===== src/rtl/tama_pkg.sv =====
// tama_pkg: command codes, sequencer state and button-to-command mapping
// shared by the command path.
package tama_pkg;
    localparam logic [7:0] CMD_EAT   = 8'h65;
    localparam logic [7:0] CMD_PLAY  = 8'h70;
    localparam logic [7:0] CMD_DOC   = 8'h64;
    localparam logic [7:0] CMD_BATH  = 8'h62;
    localparam logic [7:0] CMD_SLEEP = 8'h73;
    localparam logic [7:0] CMD_WAKE  = 8'h77;
    localparam logic [7:0] CMD_NONE  = 8'h00;

    typedef enum logic [1:0] {S_IDLE, S_DRIVE, S_GAP} seq_state_t;
    typedef enum logic {RR_UART, RR_BTN} rr_src_t;

    function automatic logic [7:0] btn_code(input logic [2:0] idx);
        return idx == 3'd0 ? CMD_EAT  :
               idx == 3'd1 ? CMD_PLAY :
               idx == 3'd2 ? CMD_DOC  :
               idx == 3'd3 ? CMD_BATH :
               idx == 3'd4 ? CMD_SLEEP :
               idx == 3'd5 ? CMD_WAKE : CMD_NONE;
    endfunction

    function automatic logic is_cmd(input logic [7:0] b);
        return b inside {CMD_EAT, CMD_PLAY, CMD_DOC, CMD_BATH, CMD_SLEEP, CMD_WAKE};
    endfunction
endpackage


===== src/rtl/cmd_fifo.sv =====
// cmd_fifo: single-clock byte FIFO with registered occupancy; a pop frees
// its slot on the same edge as a push.
module cmd_fifo #(
    parameter int DEPTH = 4
) (
    input  logic       clk,
    input  logic       reset,
    input  logic       wr_en_i,
    input  logic [7:0] wr_data_i,
    input  logic       rd_en_i,
    output logic       full_o,
    output logic       empty_o,
    output logic [7:0] head_o
);
    localparam int AW = $clog2(DEPTH);

    logic [7:0]    mem_q [DEPTH];
    logic [AW-1:0] wp_q, rp_q;
    logic [AW:0]   cnt_q;
    logic          do_wr, do_rd;

    assign full_o  = cnt_q == (AW+1)'(DEPTH);
    assign empty_o = cnt_q == '0;
    assign head_o  = mem_q[rp_q];
    assign do_rd   = rd_en_i && !empty_o;
    assign do_wr   = wr_en_i && (!full_o || do_rd);

    always_ff @(posedge clk or posedge reset) begin
        if (reset) begin
            wp_q  <= '0;
            rp_q  <= '0;
            cnt_q <= '0;
        end else begin
            if (do_wr) wp_q <= wp_q + AW'(1);
            if (do_rd) rp_q <= rp_q + AW'(1);
            cnt_q <= cnt_q + (AW+1)'(do_wr) - (AW+1)'(do_rd);
        end
    end

    always_ff @(posedge clk) begin
        if (do_wr) mem_q[wp_q] <= wr_data_i;
    end
endmodule


===== src/rtl/cmd_sequencer.sv =====
// cmd_sequencer: round-robin UART/button arbiter feeding a command FIFO whose
// entries play out as hold-then-gap pulses. CMD_SEQ_DROP_CNT_EN adds drop_cnt.
module cmd_sequencer
    import tama_pkg::*;
#(
    parameter int HOLD_CYCLES = 4,
    parameter int GAP_CYCLES  = 4,
    parameter int FIFO_DEPTH  = 4
) (
    input  logic       clk,
    input  logic       reset,
    input  logic [7:0] uart_data,
    input  logic       uart_valid,
    output logic       uart_ready,
    input  logic [5:0] btn,
    input  logic       is_sleeping,
    output logic [7:0] cmd_out,
    output logic       busy
`ifdef CMD_SEQ_DROP_CNT_EN
    ,
    output logic [7:0] drop_cnt
`endif
);
    seq_state_t state_q, state_d;
    rr_src_t    rr_q, rr_d;
    logic [7:0] cnt_q, cnt_d, cmd_q, cmd_d, out_q, head, fifo_din;
    logic [5:0] pend_q, pend_d, clr;
    logic [2:0] sel;
    logic       full, empty, pop, btn_req, uart_req, push_uart, push_btn;

    always_comb begin
        sel = '0;
        for (int i = 5; i >= 0; i--) if (pend_q[i]) sel = 3'(i);
    end

    assign btn_req    = |pend_q;
    assign uart_ready = !reset && !full && (!btn_req || rr_q == RR_UART);
    assign uart_req   = uart_valid && is_cmd(uart_data);
    assign push_uart  = uart_req && uart_ready;
    assign push_btn   = btn_req && !full && !push_uart;
    assign fifo_din   = push_uart ? uart_data : btn_code(sel);
    assign clr        = push_btn ? 6'(1) << sel : '0;
    // a pulse on the consuming edge re-arms the bit
    assign pend_d     = (pend_q & ~clr) | btn;
    assign rr_d       = (uart_req && btn_req && !full) ? (rr_q == RR_UART ? RR_BTN : RR_UART) : rr_q;

    cmd_fifo #(.DEPTH(FIFO_DEPTH)) u_fifo (
        .clk      (clk),
        .reset    (reset),
        .wr_en_i  (push_uart || push_btn),
        .wr_data_i(fifo_din),
        .rd_en_i  (pop),
        .full_o   (full),
        .empty_o  (empty),
        .head_o   (head)
    );

    always_comb begin
        state_d = state_q;
        cnt_d   = cnt_q;
        cmd_d   = cmd_q;
        pop     = 1'b0;
        case (state_q)
            S_IDLE: if (!empty) begin
                pop = 1'b1;
                if (!is_sleeping || head == CMD_WAKE) begin
                    cmd_d   = head;
                    cnt_d   = 8'(HOLD_CYCLES - 1);
                    state_d = S_DRIVE;
                end
            end
            S_DRIVE: if (cnt_q == '0) begin
                cmd_d   = CMD_NONE;
                cnt_d   = 8'(GAP_CYCLES - 1);
                state_d = S_GAP;
            end else cnt_d = cnt_q - 8'd1;
            S_GAP: if (cnt_q == '0) state_d = S_IDLE;
                   else cnt_d = cnt_q - 8'd1;
            default: state_d = S_IDLE;
        endcase
    end

    // out_q supplies the second cycle of accept-to-drive latency
    always_ff @(posedge clk or posedge reset) begin
        if (reset) begin
            state_q <= S_IDLE;
            rr_q    <= RR_UART;
            cnt_q   <= '0;
            cmd_q   <= CMD_NONE;
            out_q   <= CMD_NONE;
            pend_q  <= '0;
        end else begin
            state_q <= state_d;
            rr_q    <= rr_d;
            cnt_q   <= cnt_d;
            cmd_q   <= cmd_d;
            out_q   <= cmd_q;
            pend_q  <= pend_d;
        end
    end

    assign cmd_out = out_q;
    assign busy    = state_q != S_IDLE || !empty;

`ifdef CMD_SEQ_DROP_CNT_EN
    logic [7:0] drop_q, drop_d;
    logic [8:0] drop_sum;
    // a pop that leaves the FSM in IDLE is a sleep-filtered discard
    assign drop_sum = {1'b0, drop_q} + 9'(uart_valid && uart_ready && !is_cmd(uart_data))
                    + 9'(pop && state_d == S_IDLE);
    assign drop_d   = drop_sum[8] ? 8'hFF : drop_sum[7:0];

    always_ff @(posedge clk or posedge reset) begin
        if (reset) drop_q <= '0;
        else drop_q <= drop_d;
    end

    assign drop_cnt = drop_q;
`endif
endmodule


===== config.mk =====
export PLATFORM = ihp-sg13g2
export DESIGN_NAME = cmd_sequencer
export DESIGN_NICKNAME = d
export VERILOG_FILES = /design/src/rtl/tama_pkg.sv /design/src/rtl/cmd_fifo.sv /design/src/rtl/cmd_sequencer.sv
export SDC_FILE = /design/constraint.sdc
export NUM_CORES = 1
export LEC_CHECK = 0
export ABC_AREA = 1
export BUFFER_PORTS_ARGS = -buffer_cell sg13g2_buf_4
export CAP_MARGIN = 0
export CORE_AREA = 24 24 110 130
export DETAILED_ROUTE_END_ITERATION = 7
export DIE_AREA = 0 0 134 154
export GPL_ROUTABILITY_DRIVEN = 0
export PLACE_DENSITY = 0.79
export SETUP_SLACK_MARGIN = 0.15
export SLEW_MARGIN = 40
export SYNTH_ARGS = -nofsm -noshare
export SYNTH_HDL_FRONTEND = slang
export SYNTH_SLANG_ARGS = --single-unit

===== constraint.sdc =====
create_clock -name clk -period 2 [get_ports clk]
set_input_delay 0.2 -clock clk [delete_from_list [all_inputs] [get_ports clk]]
set_output_delay 0.2 -clock clk [all_outputs]
set_load 0.005 [all_outputs]

==> metrics.log, run 1 <==
[metrics] violation count after the first detailed-routing iteration: 136
[metrics] root cell of the clock tree: sg13g2_buf_4
[metrics] final hold viol count: 0
[metrics] DRC violation count after routing: 0
[metrics] post-route fraction of the period consumed by the critical path: 74.2%
[metrics] Design Power: 2630 uW
[metrics] Post-Place Cells: 380
[metrics] Die Height: 154 um
[metrics] average cell area after synthesis: 14.1 um^2
[metrics] Avg Vias per Cell: 5.19
[metrics] post-synth top area share: 51.3%
[metrics] 1st-pass router iterations: 4
[metrics] Die W: 134 um
[metrics] count of clock tree sinks: 50
[metrics] Final Instance Count excl. Fillers: 395
[metrics] total wire length: 7.02 mm
[metrics] Placement Rows: 27
[metrics] synthesis-to-finish area growth: 13.3%
[metrics] Setup crit end kind: register
[metrics] largest net degree at the start of global routing: 9
[metrics] Final Cell Area: 5410 um^2
[metrics] Worst Path Arrival: 1.57 ns
[metrics] count of yosys warnings during synthesis: 1
[metrics] Slew Viols, Final: 0
[metrics] Total Die Area: 20600 um^2
[metrics] cell type contributing the most total cell area after synthesis: sg13g2_dfrbpq_1
[metrics] CTS HTree Levels: 3
[metrics] flops & latches, synth: 50
[metrics] Cell Chain, Critical Path: nor2_2 > nand3_1 > a21oi_2 > nand2_2 > buf_1 > nand2_2 > nand3_1 > o21ai_1
[metrics] initial antenna violation count: 0
[metrics] most common library cell in the layout ignoring fill and taps: sg13g2_nand2_1
[metrics] synthesized instance count: 338
[metrics] CTS clk-pin slew, worst paths: 0.05 ns
[metrics] worst setup path class: register to register
[metrics] path depth of the worst reg2reg path: 8
[metrics] top area cells in the synthesized netlist: sg13g2_dfrbpq_1 51%, sg13g2_nand2_1 17%, sg13g2_nor2_1 4.9%
[metrics] global routing usage summed across all routing layers: 5.02%
[metrics] transition time at the pin with the least slew margin: 0.298 ns
[metrics] final routed wire length divided by cell count: 17.8 um
[metrics] proportion of layout cells with a drive suffix above 1: 13.4%
[metrics] accumulated negative setup slack: 0 ns
[metrics] peak supply drop: 0.00654 V
[metrics] P_leak: 0.238 uW
[metrics] post-CTS repair timing setup buffer count: 0
[metrics] netlist area before placement: 4780 um^2
[metrics] Req. time, crit path: 2.09 ns
[metrics] number of library cell types mapped by synthesis: 26
[metrics] via count: 2052
[metrics] grt ovf: 0
[metrics] final setup violation count: 0
[metrics] sequential-to-total area share from yosys stat: 51.3%
[metrics] number of gates resized after cts: 0
[metrics] number of placed I/O pins: 28
[metrics] final critical-path required period: 1.48 ns
[metrics] # Max-Cap Violations: 0
[metrics] worst hold path cell count: 3
[metrics] Layout Skew: 0.00740 ns
[metrics] hold buffer count at cts: 0
[metrics] delay of the slowest cell on the worst path: 0.29 ns
[metrics] max-fanout violation count: 0
[metrics] tapcell count: 0
[metrics] top_reg_cell synth: sg13g2_dfrbpq_1
[metrics] clock latency of the later-clocked register in the worst-skew pair: 0.23 ns
[metrics] post-layout net count: 409
[metrics] number of nets with antenna violations after routing: 0
[metrics] unrepaired setup endpoints after global routing: no
[metrics] first-pass GRT wire length: 12.0 mm
[metrics] CTS tree: built
[metrics] Power per Cell Area: 487 nW/um^2
[metrics] antenna diode count: 0
[metrics] commonest cells after routing, fill and taps aside: 112 x sg13g2_nand2_1, 50 x sg13g2_dfrbpq_1, 43 x sg13g2_inv_1
[metrics] peak fanout along the critical path: 8
[metrics] TritonCTS Buffers: 9
[metrics] effective utilization at floorplan: 54.5%
[metrics] Core Footprint: 8770 um^2
[metrics] final HPWL from detailed placement: 5.60 mm
[metrics] Bufs on Longest Clock Path: 2
[metrics] fmax: 0.674 GHz
[metrics] cell with the largest stage delay on the worst path: sg13g2_nand3_1
[metrics] Port Buffers: 25
[metrics] outcome: completed
[metrics] post-place instance area: 5250 um^2
[metrics] max-slew headroom at the worst pin: 88.1%
[metrics] sort of element at the start of the critical path: register
[metrics] worst min-delay path category: input pin to register
[metrics] via count of the first global-routing pass: 2062
[path summary, 6_finish.rpt]
path                           start            endpoint  slack, ns
setup / recovery           pend_q[0]  u_fifo.mem_q[3][0]       0.52
hold / removal                btn[4]           pend_q[4]       0.12
setup reg to reg           pend_q[0]  u_fifo.mem_q[3][0]       0.52
hold reg to reg             cmd_q[1]          cmd_out[1]       0.21
max in group asynchronous      reset          cmd_out[0]       0.84
min in group asynchronous      reset           pend_q[4]       0.42
[through the flow]
step	hold WS (ns)	utilization (%)	setup WS, ns
after floorplan	0.193	-	0.393
after global placement	0.197	59.8	0.540
after detailed placement	0.200	59.8	0.478
after CTS	0.112	61.7	0.505
after global routing	0.101	61.7	0.334
final	0.120	61.7	0.516
[final cells by class]
class	instances	area, um^2
inverter	41	234
tie	18	131
timing repair buffer	32	414
clock inverter	6	32.7
clock buffer	9	131
multi-input combinational	239	2020
sequential	50	2450
fill	460	3360
[cell usage after synthesis, types with 3 or more instances]
master / count
sg13g2_a21oi_1: 19
sg13g2_buf_1: 3
sg13g2_dfrbpq_1: 50
sg13g2_inv_1: 37
sg13g2_inv_2: 3
sg13g2_nand2_1: 112
sg13g2_nand2_2: 7
sg13g2_nand2b_1: 6
sg13g2_nand3_1: 14
sg13g2_nand3b_1: 4
sg13g2_nor2_1: 32
sg13g2_nor2_2: 5
sg13g2_nor2b_1: 4
sg13g2_nor3_1: 3
sg13g2_o21ai_1: 17
sg13g2_xnor2_1: 8
[critical path, delay by kind of cell (launching register included)]
| kind | cells | cell delay (ns) |
|---|---|---|
| flip-flops | 1 | 0.21 |
| AND/OR/NAND/NOR | 5 | 0.73 |
| buffers and inverters | 1 | 0.14 |
| AO/OA/AOI/OAI | 2 | 0.26 |
[sequential cells by signal, summed over array words and instances, names as in the netlist]
name          flops
u_fifo.rp_q       2
u_fifo.wp_q       2
rr_q              1
cmd_out           5
state_q           2
pend_q            6
u_fifo.cnt_q      3
cmd_q             5
u_fifo.mem_q     16
cnt_q             8
[where the power goes]
part	internal [uW]	switching [uW]	total (uW)
Clock	175	216	391
Sequential	1620	82.3	1700
Combinational	218	319	537
[cells by family (layout without fill, tap and decap cells)]
group,Yosys count,in the layout,synth area share [%]
other,2,18,0.304
AO/OA/AOI/OAI,38,38,7.44
flip-flops,50,50,51.3
XOR/XNOR,10,10,3.04
AND/OR/NAND/NOR,191,191,31.8
buffers and inverters,47,88,6.15
[metal layers]
metal	GRT usage [%]	up-vias	wire, um
Metal1	-	1172	-
Metal2	13.6	862	4020
Metal3	7.22	18	2910
Metal4	0	0	87
Metal5	0	-	0
Power figures use the tool's default switching activity.
==> run 2: changes to the inputs <==
--- a/config.mk
+++ b/config.mk
@@ -8,11 +8,11 @@
 export ABC_AREA = 1
 export BUFFER_PORTS_ARGS = -buffer_cell sg13g2_buf_4
 export CAP_MARGIN = 0
-export CORE_AREA = 24 24 110 130
+export CORE_AREA = 24 24 114 135
 export DETAILED_ROUTE_END_ITERATION = 7
-export DIE_AREA = 0 0 134 154
+export DIE_AREA = 0 0 138 159
 export GPL_ROUTABILITY_DRIVEN = 0
-export PLACE_DENSITY = 0.79
+export PLACE_DENSITY = 0.76
 export SETUP_SLACK_MARGIN = 0.15
 export SLEW_MARGIN = 40
 export SYNTH_ARGS = -nofsm -noshare
==> constraint.sdc (replaced) <==
create_clock -name clk -period 1.3 [get_ports clk]
set_input_delay 0.13 -clock clk [delete_from_list [all_inputs] [get_ports clk]]
set_output_delay 0.13 -clock clk [all_outputs]
set_load 0.005 [all_outputs]
==> run 2 against run 1 <==
  * Setup slack lost 0.47 ns
  * Sequential share of layout area down 5.1 points
  * Critical path depth grew 1
  * Largest cell class unchanged
  * Register-to-register slack worse by 0.47 ns
  * Design area up 13%
  * Clock power rose by 59%
  * First-iteration DRC count decreased by 11%
  * Largest power group unchanged
  * Global-route usage grew 0.15 points
  * Wire length rose by 24%
  * Clock skew rose by 0.0035 ns
  * Count of clock-buffer cells in the layout did not move
  * Fmax rose by 19%
==> metrics.log, run 2 (synthesized netlist as in run 1, its figures left out) <==
[metrics] outcome: completed
[metrics] commonest cells after routing, fill and taps aside: 84 x sg13g2_nand2_1, 44 x sg13g2_buf_1, 41 x sg13g2_dfrbpq_1
[metrics] TritonCTS Buffers: 9 (unchanged)
[metrics] switching fraction of total power: 26.0% (+2.5 points)
[metrics] Req. time, crit path: 1.42 ns (-0.67 ns)
[metrics] number of placed I/O pins: 28 (unchanged)
[metrics] worst setup path class: register to register
[metrics] Port Buffers: 25 (unchanged)
[metrics] transition time at the pin with the least slew margin: 0.259 ns (-0.0388 ns)
[metrics] initial antenna violation count: 0 (unchanged)
[metrics] Final Instance Count excl. Fillers: 447 (+13%)
[metrics] final critical-path required period: 1.25 ns (-0.233 ns)
[metrics] number of nets with antenna violations after routing: 0 (unchanged)
[metrics] number of flip-flops in the largest register: 16 (unchanged)
[metrics] end of the critical path: u_fifo.mem_q[0][1]
[metrics] Setup crit end kind: register
[metrics] tapcell count: 0 (unchanged)
[metrics] Worst Path Arrival: 1.37 ns (-0.20 ns)
[metrics] Int Power: 3310 uW (+64%)
[metrics] final hold viol count: 0 (unchanged)
[metrics] antenna diode count: 0 (unchanged)
[metrics] max-slew headroom at the worst pin: 89.7% (+1.5 points)
[metrics] Bufs on Longest Clock Path: 2 (unchanged)
[metrics] Slew Viols, Final: 0 (unchanged)
[metrics] post-route fraction of the period consumed by the critical path: 96.3% (+22 points)
[metrics] proportion of layout cells with a drive suffix above 1: 30.0% (+17 points)
[metrics] sort of element at the start of the critical path: register
[metrics] first-pass GRT wire length: 13.1 mm (+9.7%)
[metrics] unrepaired setup endpoints after global routing: yes
[metrics] Avg Vias per Cell: 5.32 (+2.4%)
[metrics] Power per Cell Area: 728 nW/um^2 (+50%)
[metrics] peak fanout along the critical path: 7 (-1)
[metrics] worst min-delay path category: input pin to register
[metrics] reg-to-reg critical path endpoint: u_fifo.mem_q[0][1]
[metrics] total wire length: 8.72 mm (+24%)
[metrics] final HPWL from detailed placement: 5.92 mm (+5.8%)
[metrics] total net switching power: 1160 uW (+88%)
[metrics] wire length on Metal2: 4.94 mm (+23%)
[metrics] via count of the first global-routing pass: 2245 (+8.9%)
[metrics] most common library cell in the layout ignoring fill and taps: sg13g2_nand2_1
[metrics] CTS tree: built
[metrics] effective utilization at floorplan: 50.3% (-4.2 points)
[metrics] Die W: 138 um (+3.0%)
[metrics] 1st-pass router iterations: 4 (unchanged)
[metrics] hold buffer count at cts: 0 (unchanged)
[metrics] Layout Skew: 0.0109 ns (+0.00352 ns)
[metrics] Core Footprint: 9500 um^2 (+8.3%)
[metrics] clock latency of the later-clocked register in the worst-skew pair: 0.24 ns (about the same)
[metrics] Reg with most FFs: u_fifo.mem_q
[metrics] P_leak: 0.250 uW (+5.1%)
[metrics] final routed wire length divided by cell count: 19.5 um (+9.7%)
[metrics] violation count after the first detailed-routing iteration: 121 (-11%)
[metrics] Worst Hold Margin: 0.0409 ns (-0.0787 ns)
[metrics] CTS clk-pin slew, worst paths: 0.06 ns (about the same)
[metrics] Critical R2R Launch: pend_q[1]
[metrics] Clock power frac: 13.9% (-1.0 points)
[metrics] Placement Rows: 28 (+3.7%)
[metrics] Post-Place Cells: 388 (+2.1%)
[metrics] path depth of the worst reg2reg path: 9 (+1)
[metrics] detailed-routed wire length on Metal4: 283 um (+230%)
[metrics] Metal3 wirelength from detailed routing: 3.48 mm (+19%)
[metrics] largest net degree at the start of global routing: 9 (unchanged)
[metrics] sequential cell fraction of total power: 59.1% (-5.6 points)
[metrics] Total Die Area: 21900 um^2 (+6.3%)
[metrics] global routing usage summed across all routing layers: 5.17% (+0.15 points)
[metrics] via count: 2378 (+16%)
[metrics] post-layout net count: 461 (+13%)
[metrics] root cell of the clock tree: sg13g2_buf_4
[metrics] Die Height: 159 um (+3.2%)
[metrics] final setup violation count: 0 (unchanged)
[metrics] worst setup path start: pend_q[1]
[metrics] Design Power: 4470 uW (+70%)
[metrics] CTS HTree Levels: 3 (unchanged)
[metrics] Top Registers: u_fifo.mem_q: 16 flops, cnt_q: 8 flops, pend_q: 6 flops
[metrics] grt ovf: 0 (unchanged)
[metrics] synthesis-to-finish area growth: 28.4%
[metrics] worst-case register-to-register setup slack: 0.05 ns (-0.47 ns)
[metrics] DRC violation count after routing: 0 (unchanged)
[metrics] # Max-Cap Violations: 0 (unchanged)
[metrics] fmax: 0.799 GHz (+19%)
[metrics] peak supply drop: 0.00679 V (+3.8%)
[metrics] proportion of power drawn by combinational gates: 27.0% (+6.6 points)
[metrics] max-fanout violation count: 0 (unchanged)
[metrics] count of clock tree sinks: 50 (unchanged)
==> run 2: per-stage QoR <==
stage	cell area (um^2)	setup slack [ns]	TNS [ns]	utilization [%]
after CTS	5760	0.136	0	60.6
after global routing	6140	-0.0288	-0.144	64.6
final	6140	0.0483	0	64.6
after detailed placement	5310	0.0198	0	55.9
after floorplan	4900	0.174	0	-
after global placement	5310	0.0323	0	55.9
==> run 2: repair_timing <==
item / 4_1_cts / 5_1_grt
setup buffers: 26 / 18
gates resized for setup: 25 / 56
endpoints found under the hold margin: 0 / 0
pin swaps: 11 / 28
endpoints found under the setup margin: 34 / 39
==> run 2: final cells by class <==
type | instances | area [um^2]
clock inverter | 6 | 32.7
fill | 479 | 3360
tie | 18 | 131
sequential | 50 | 2470
timing repair buffer | 84 | 887
inverter | 41 | 259
clock buffer | 9 | 131
multi-input combinational | 239 | 2230
==> run 2: power by group through the flow <==
| stage | Combinational [uW] | Sequential [uW] | Clock, uW |
|---|---|---|---|
| final | 1210 | 2640 | 622 |
| after global routing | 1340 | 2660 | 697 |
| after CTS | 1010 | 2640 | 641 |
| after detailed placement | 862 | 2660 | 0 |
| after global placement | 825 | 2650 | 0 |
| after floorplan | 678 | 2610 | 0 |
==> run 2: critical path, cell delays in order (launching register included) <==
cell             delay (ns)
sg13g2_dfrbpq_2        0.20
sg13g2_nor2_2          0.07
sg13g2_nand3_1         0.15
sg13g2_a21oi_2         0.12
sg13g2_nand2_2         0.12
sg13g2_nand2_2         0.12
sg13g2_inv_4           0.05
sg13g2_nor2_2          0.13
sg13g2_buf_1           0.11
sg13g2_o21ai_1         0.05
==> run 2: worst min-delay path by stage <==
stage	depth (start not counted)	start	slack, ns	endpoint
after floorplan	0	cmd_q[0]	0.19	cmd_out[0]
after global placement	0	cmd_q[1]	0.20	cmd_out[1]
after detailed placement	0	cmd_q[4]	0.20	cmd_out[4]
after CTS	3	btn[2]	0.03	pend_q[2]
after global routing	2	btn[5]	0.02	pend_q[5]
final	3	btn[2]	0.04	pend_q[2]
==> run 2: routing by layer <==
| metal | global-route usage, % | part of all wire, % |
|---|---|---|
| Metal2 | 14.0 | 57 |
| Metal3 | 7.45 | 40 |
| Metal4 | 0 | 3.2 |
| Metal5 | 0 | 0.16 |
==> run 3: changes to the inputs <==
--- a/config.mk
+++ b/config.mk
@@ -8,11 +8,11 @@
 export ABC_AREA = 1
 export BUFFER_PORTS_ARGS = -buffer_cell sg13g2_buf_4
 export CAP_MARGIN = 0
-export CORE_AREA = 24 24 114 135
+export CORE_AREA = 24 24 107 126
 export DETAILED_ROUTE_END_ITERATION = 7
-export DIE_AREA = 0 0 138 159
+export DIE_AREA = 0 0 131 150
 export GPL_ROUTABILITY_DRIVEN = 0
-export PLACE_DENSITY = 0.76
+export PLACE_DENSITY = 0.85
 export SETUP_SLACK_MARGIN = 0.15
 export SLEW_MARGIN = 40
 export SYNTH_ARGS = -nofsm -noshare
==> constraint.sdc (replaced) <==
create_clock -name clk -period 1.59 [get_ports clk]
set_input_delay 0.159 -clock clk [delete_from_list [all_inputs] [get_ports clk]]
set_output_delay 0.159 -clock clk [all_outputs]
set_load 0.005 [all_outputs]
==> run 3 against run 2 <==
  * Register-to-register slack better by 0.21 ns
  * Count of clock-buffer cells in the layout unchanged
  * Highest routed layer unchanged
  * Critical endpoint is now cnt_q[2]
  * Clock power down 20%
  * Design area down 11%
  * Clock skew down 0.0058 ns
  * Die area down 10%
  * Core utilization up 2.6 points
  * Non-clock buffer count down 48
  * Combinational power down 41%
  * Largest power group unchanged
  * Fmax down 6.1%
  * Wire length down 17%
==> metrics.log, run 3 (synthesized netlist as in run 1, its figures left out) <==
[metrics] DRC violation count after routing: 0 (unchanged)
[metrics] Avg Vias per Cell: 5.32 (about the same)
[metrics] post-layout net count: 413 (-10%)
[metrics] violation count after the first detailed-routing iteration: 150 (+24%)
[metrics] Critical R2R Launch: cnt_q[0]
[metrics] Req. time, crit path: 1.71 ns (+0.29 ns)
[metrics] Metal3 wirelength from detailed routing: 2.90 mm (-17%)
[metrics] detailed-routed wire length on Metal4: 160 um (-43%)
[metrics] Setup crit end kind: register
[metrics] sort of element at the start of the critical path: register
[metrics] final routed wire length divided by cell count: 18.2 um (-6.7%)
[metrics] Placement Rows: 26 (-7.1%)
[metrics] Power per Cell Area: 615 nW/um^2 (-16%)
[metrics] Total Die Area: 19700 um^2 (-10%)
[metrics] tapcell count: 0 (unchanged)
[metrics] proportion of layout cells with a drive suffix above 1: 14.3% (-16 points)
[metrics] number of flip-flops in the largest register: 16 (unchanged)
[metrics] grt ovf: 0 (unchanged)
[metrics] outcome: completed
[metrics] post-layout util: 67.2% (+2.6 points)
[metrics] number of nets with antenna violations after routing: 0 (unchanged)
[metrics] TritonCTS Buffers: 9 (unchanged)
[metrics] Die W: 131 um (-5.1%)
[metrics] Bufs on Longest Clock Path: 2 (unchanged)
[metrics] fillcell total: 416 (-13%)
[metrics] first-pass GRT wire length: 11.8 mm (-10%)
[metrics] peak supply drop: 0.00833 V (+23%)
[metrics] post-placement setup slack: 0.266 ns (+0.246 ns)
[metrics] effective utilization at floorplan: 58.9% (+8.6 points)
[metrics] wire length on Metal2: 4.16 mm (-16%)
[metrics] largest net degree at the start of global routing: 9 (unchanged)
[metrics] Slew Viols, Final: 0 (unchanged)
[metrics] reg-to-reg critical path endpoint: cnt_q[2]
[metrics] number of placed I/O pins: 28 (unchanged)
[metrics] path depth of the worst reg2reg path: 11 (+2)
[metrics] CTS tree: built
[metrics] count of clock tree sinks: 50 (unchanged)
[metrics] top metal layer carrying routed signals: Metal5
[metrics] worst setup path class: register to register
[metrics] unrepaired setup endpoints after global routing: yes
[metrics] Worst Path Arrival: 1.45 ns (+0.08 ns)
[metrics] final critical-path required period: 1.33 ns (+0.0807 ns)
[metrics] total wire length: 7.26 mm (-17%)
[metrics] CTS HTree Levels: 3 (unchanged)
[metrics] CTS clk-pin slew, worst paths: 0.05 ns (about the same)
[metrics] setup ws final: 0.258 ns (+0.209 ns)
[metrics] Die Height: 150 um (-5.7%)
[metrics] Core Footprint: 8110 um^2 (-15%)
[metrics] 1st-pass router iterations: 4 (unchanged)
[metrics] accumulated negative setup slack: 0 ns (unchanged)
[metrics] end of the critical path: cnt_q[2]
[metrics] commonest cells after routing, fill and taps aside: 112 x sg13g2_nand2_1, 50 x sg13g2_dfrbpq_1, 42 x sg13g2_inv_1
[metrics] Design Power: 3350 uW (-25%)
[metrics] clock latency of the later-clocked register in the worst-skew pair: 0.23 ns (about the same)
[metrics] Top Registers: u_fifo.mem_q: 16 flops, cnt_q: 8 flops, pend_q: 6 flops
[metrics] worst-case register-to-register setup slack: 0.26 ns (+0.21 ns)
[metrics] global routing usage summed across all routing layers: 5.33% (+0.16 points)
[metrics] worst min-delay path category: input pin to register
[metrics] initial antenna violation count: 0 (unchanged)
[metrics] most common library cell in the layout ignoring fill and taps: sg13g2_nand2_1
[metrics] fmax: 0.751 GHz (-6.1%)
[metrics] antenna diode count: 0 (unchanged)
[metrics] P_leak: 0.192 uW (-23%)
[metrics] final hold viol count: 0 (unchanged)
[metrics] max-fanout violation count: 0 (unchanged)
[metrics] max-slew headroom at the worst pin: 90.9% (+1.3 points)
[metrics] post-route fraction of the period consumed by the critical path: 83.8% (-12 points)
[metrics] Reg with most FFs: u_fifo.mem_q
[metrics] Port Buffers: 25 (unchanged)
[metrics] peak fanout along the critical path: 8 (+1)
[metrics] root cell of the clock tree: sg13g2_buf_4
[metrics] final setup violation count: 0 (unchanged)
[metrics] synthesis-to-finish area growth: 14.2%
[metrics] Layout Skew: 0.00508 ns (-0.00584 ns)
[metrics] via count: 2122 (-11%)
[metrics] # Max-Cap Violations: 0 (unchanged)
[metrics] transition time at the pin with the least slew margin: 0.228 ns (-0.0314 ns)
[metrics] worst setup path start: cnt_q[0]
[metrics] final HPWL from detailed placement: 5.84 mm (-1.3%)
[metrics] via count of the first global-routing pass: 2018 (-10%)
[run 3: worst min path at each step]
stage	to	slack, ns	cells after the start	start
2_1_floorplan	cmd_out[0]	0.19	0	cmd_q[0]
3_5_place_dp	cmd_out[0]	0.20	0	cmd_q[0]
5_1_grt	pend_q[3]	0.05	2	btn[3]
6_report	pend_q[3]	0.08	2	btn[3]
4_1_cts	pend_q[4]	0.07	3	btn[4]
3_3_place_gp	cmd_out[0]	0.20	0	cmd_q[0]
[run 3: cell type report]
cell class	count	area [um^2]	share of cell area (%)
clock buffers	9	131	2.40
clock inverters	6	32.7	0.599
inverters	41	236	4.32
multi-input cells	239	2020	37.1
flip-flops and latches	50	2450	44.9
tie cells	18	131	2.40
repair buffers	36	452	8.28
[run 3: critical path, stage by stage, from the launching register on]
cell	delay, ns
sg13g2_dfrbpq_1	0.23
sg13g2_nor3_2	0.16
sg13g2_nand4_1	0.13
sg13g2_buf_2	0.11
sg13g2_nor2_2	0.10
sg13g2_nand2_2	0.11
sg13g2_nand2_1	0.05
sg13g2_nand2_1	0.06
sg13g2_nand2_2	0.04
sg13g2_buf_4	0.11
sg13g2_nand2_1	0.06
sg13g2_nand2_1	0.04
[run 3: power by group]
group / switching (uW) / total, uW / internal [uW]
Clock: 276 / 497 / 220
Sequential: 108 / 2150 / 2040
Combinational: 429 / 709 / 280
Total: 813 / 3350 / 2540
[run 3: per-stage QoR]
step                      hold WS, ns  area (um^2)  instances
after floorplan                 0.193         4900        354
after global placement          0.197         5260        382
after detailed placement        0.196         5260        382
after CTS                      0.0686         5430        397
after global routing           0.0479         5450        399
final                          0.0804         5450        399
[run 3: metal layers]
layer,up-vias,global-route usage [%]
Metal1,1190,-
Metal2,893,15.3
Metal3,37,7.18
Metal4,2,0
Metal5,-,0
[run 3: repair_timing]
| item | CTS | global route |
|---|---|---|
| gates resized for setup | 0 | 1 |
| setup buffers | 0 | 2 |
| hold buffers | 0 | 0 |
| setup endpoints to repair | 0 | 11 |
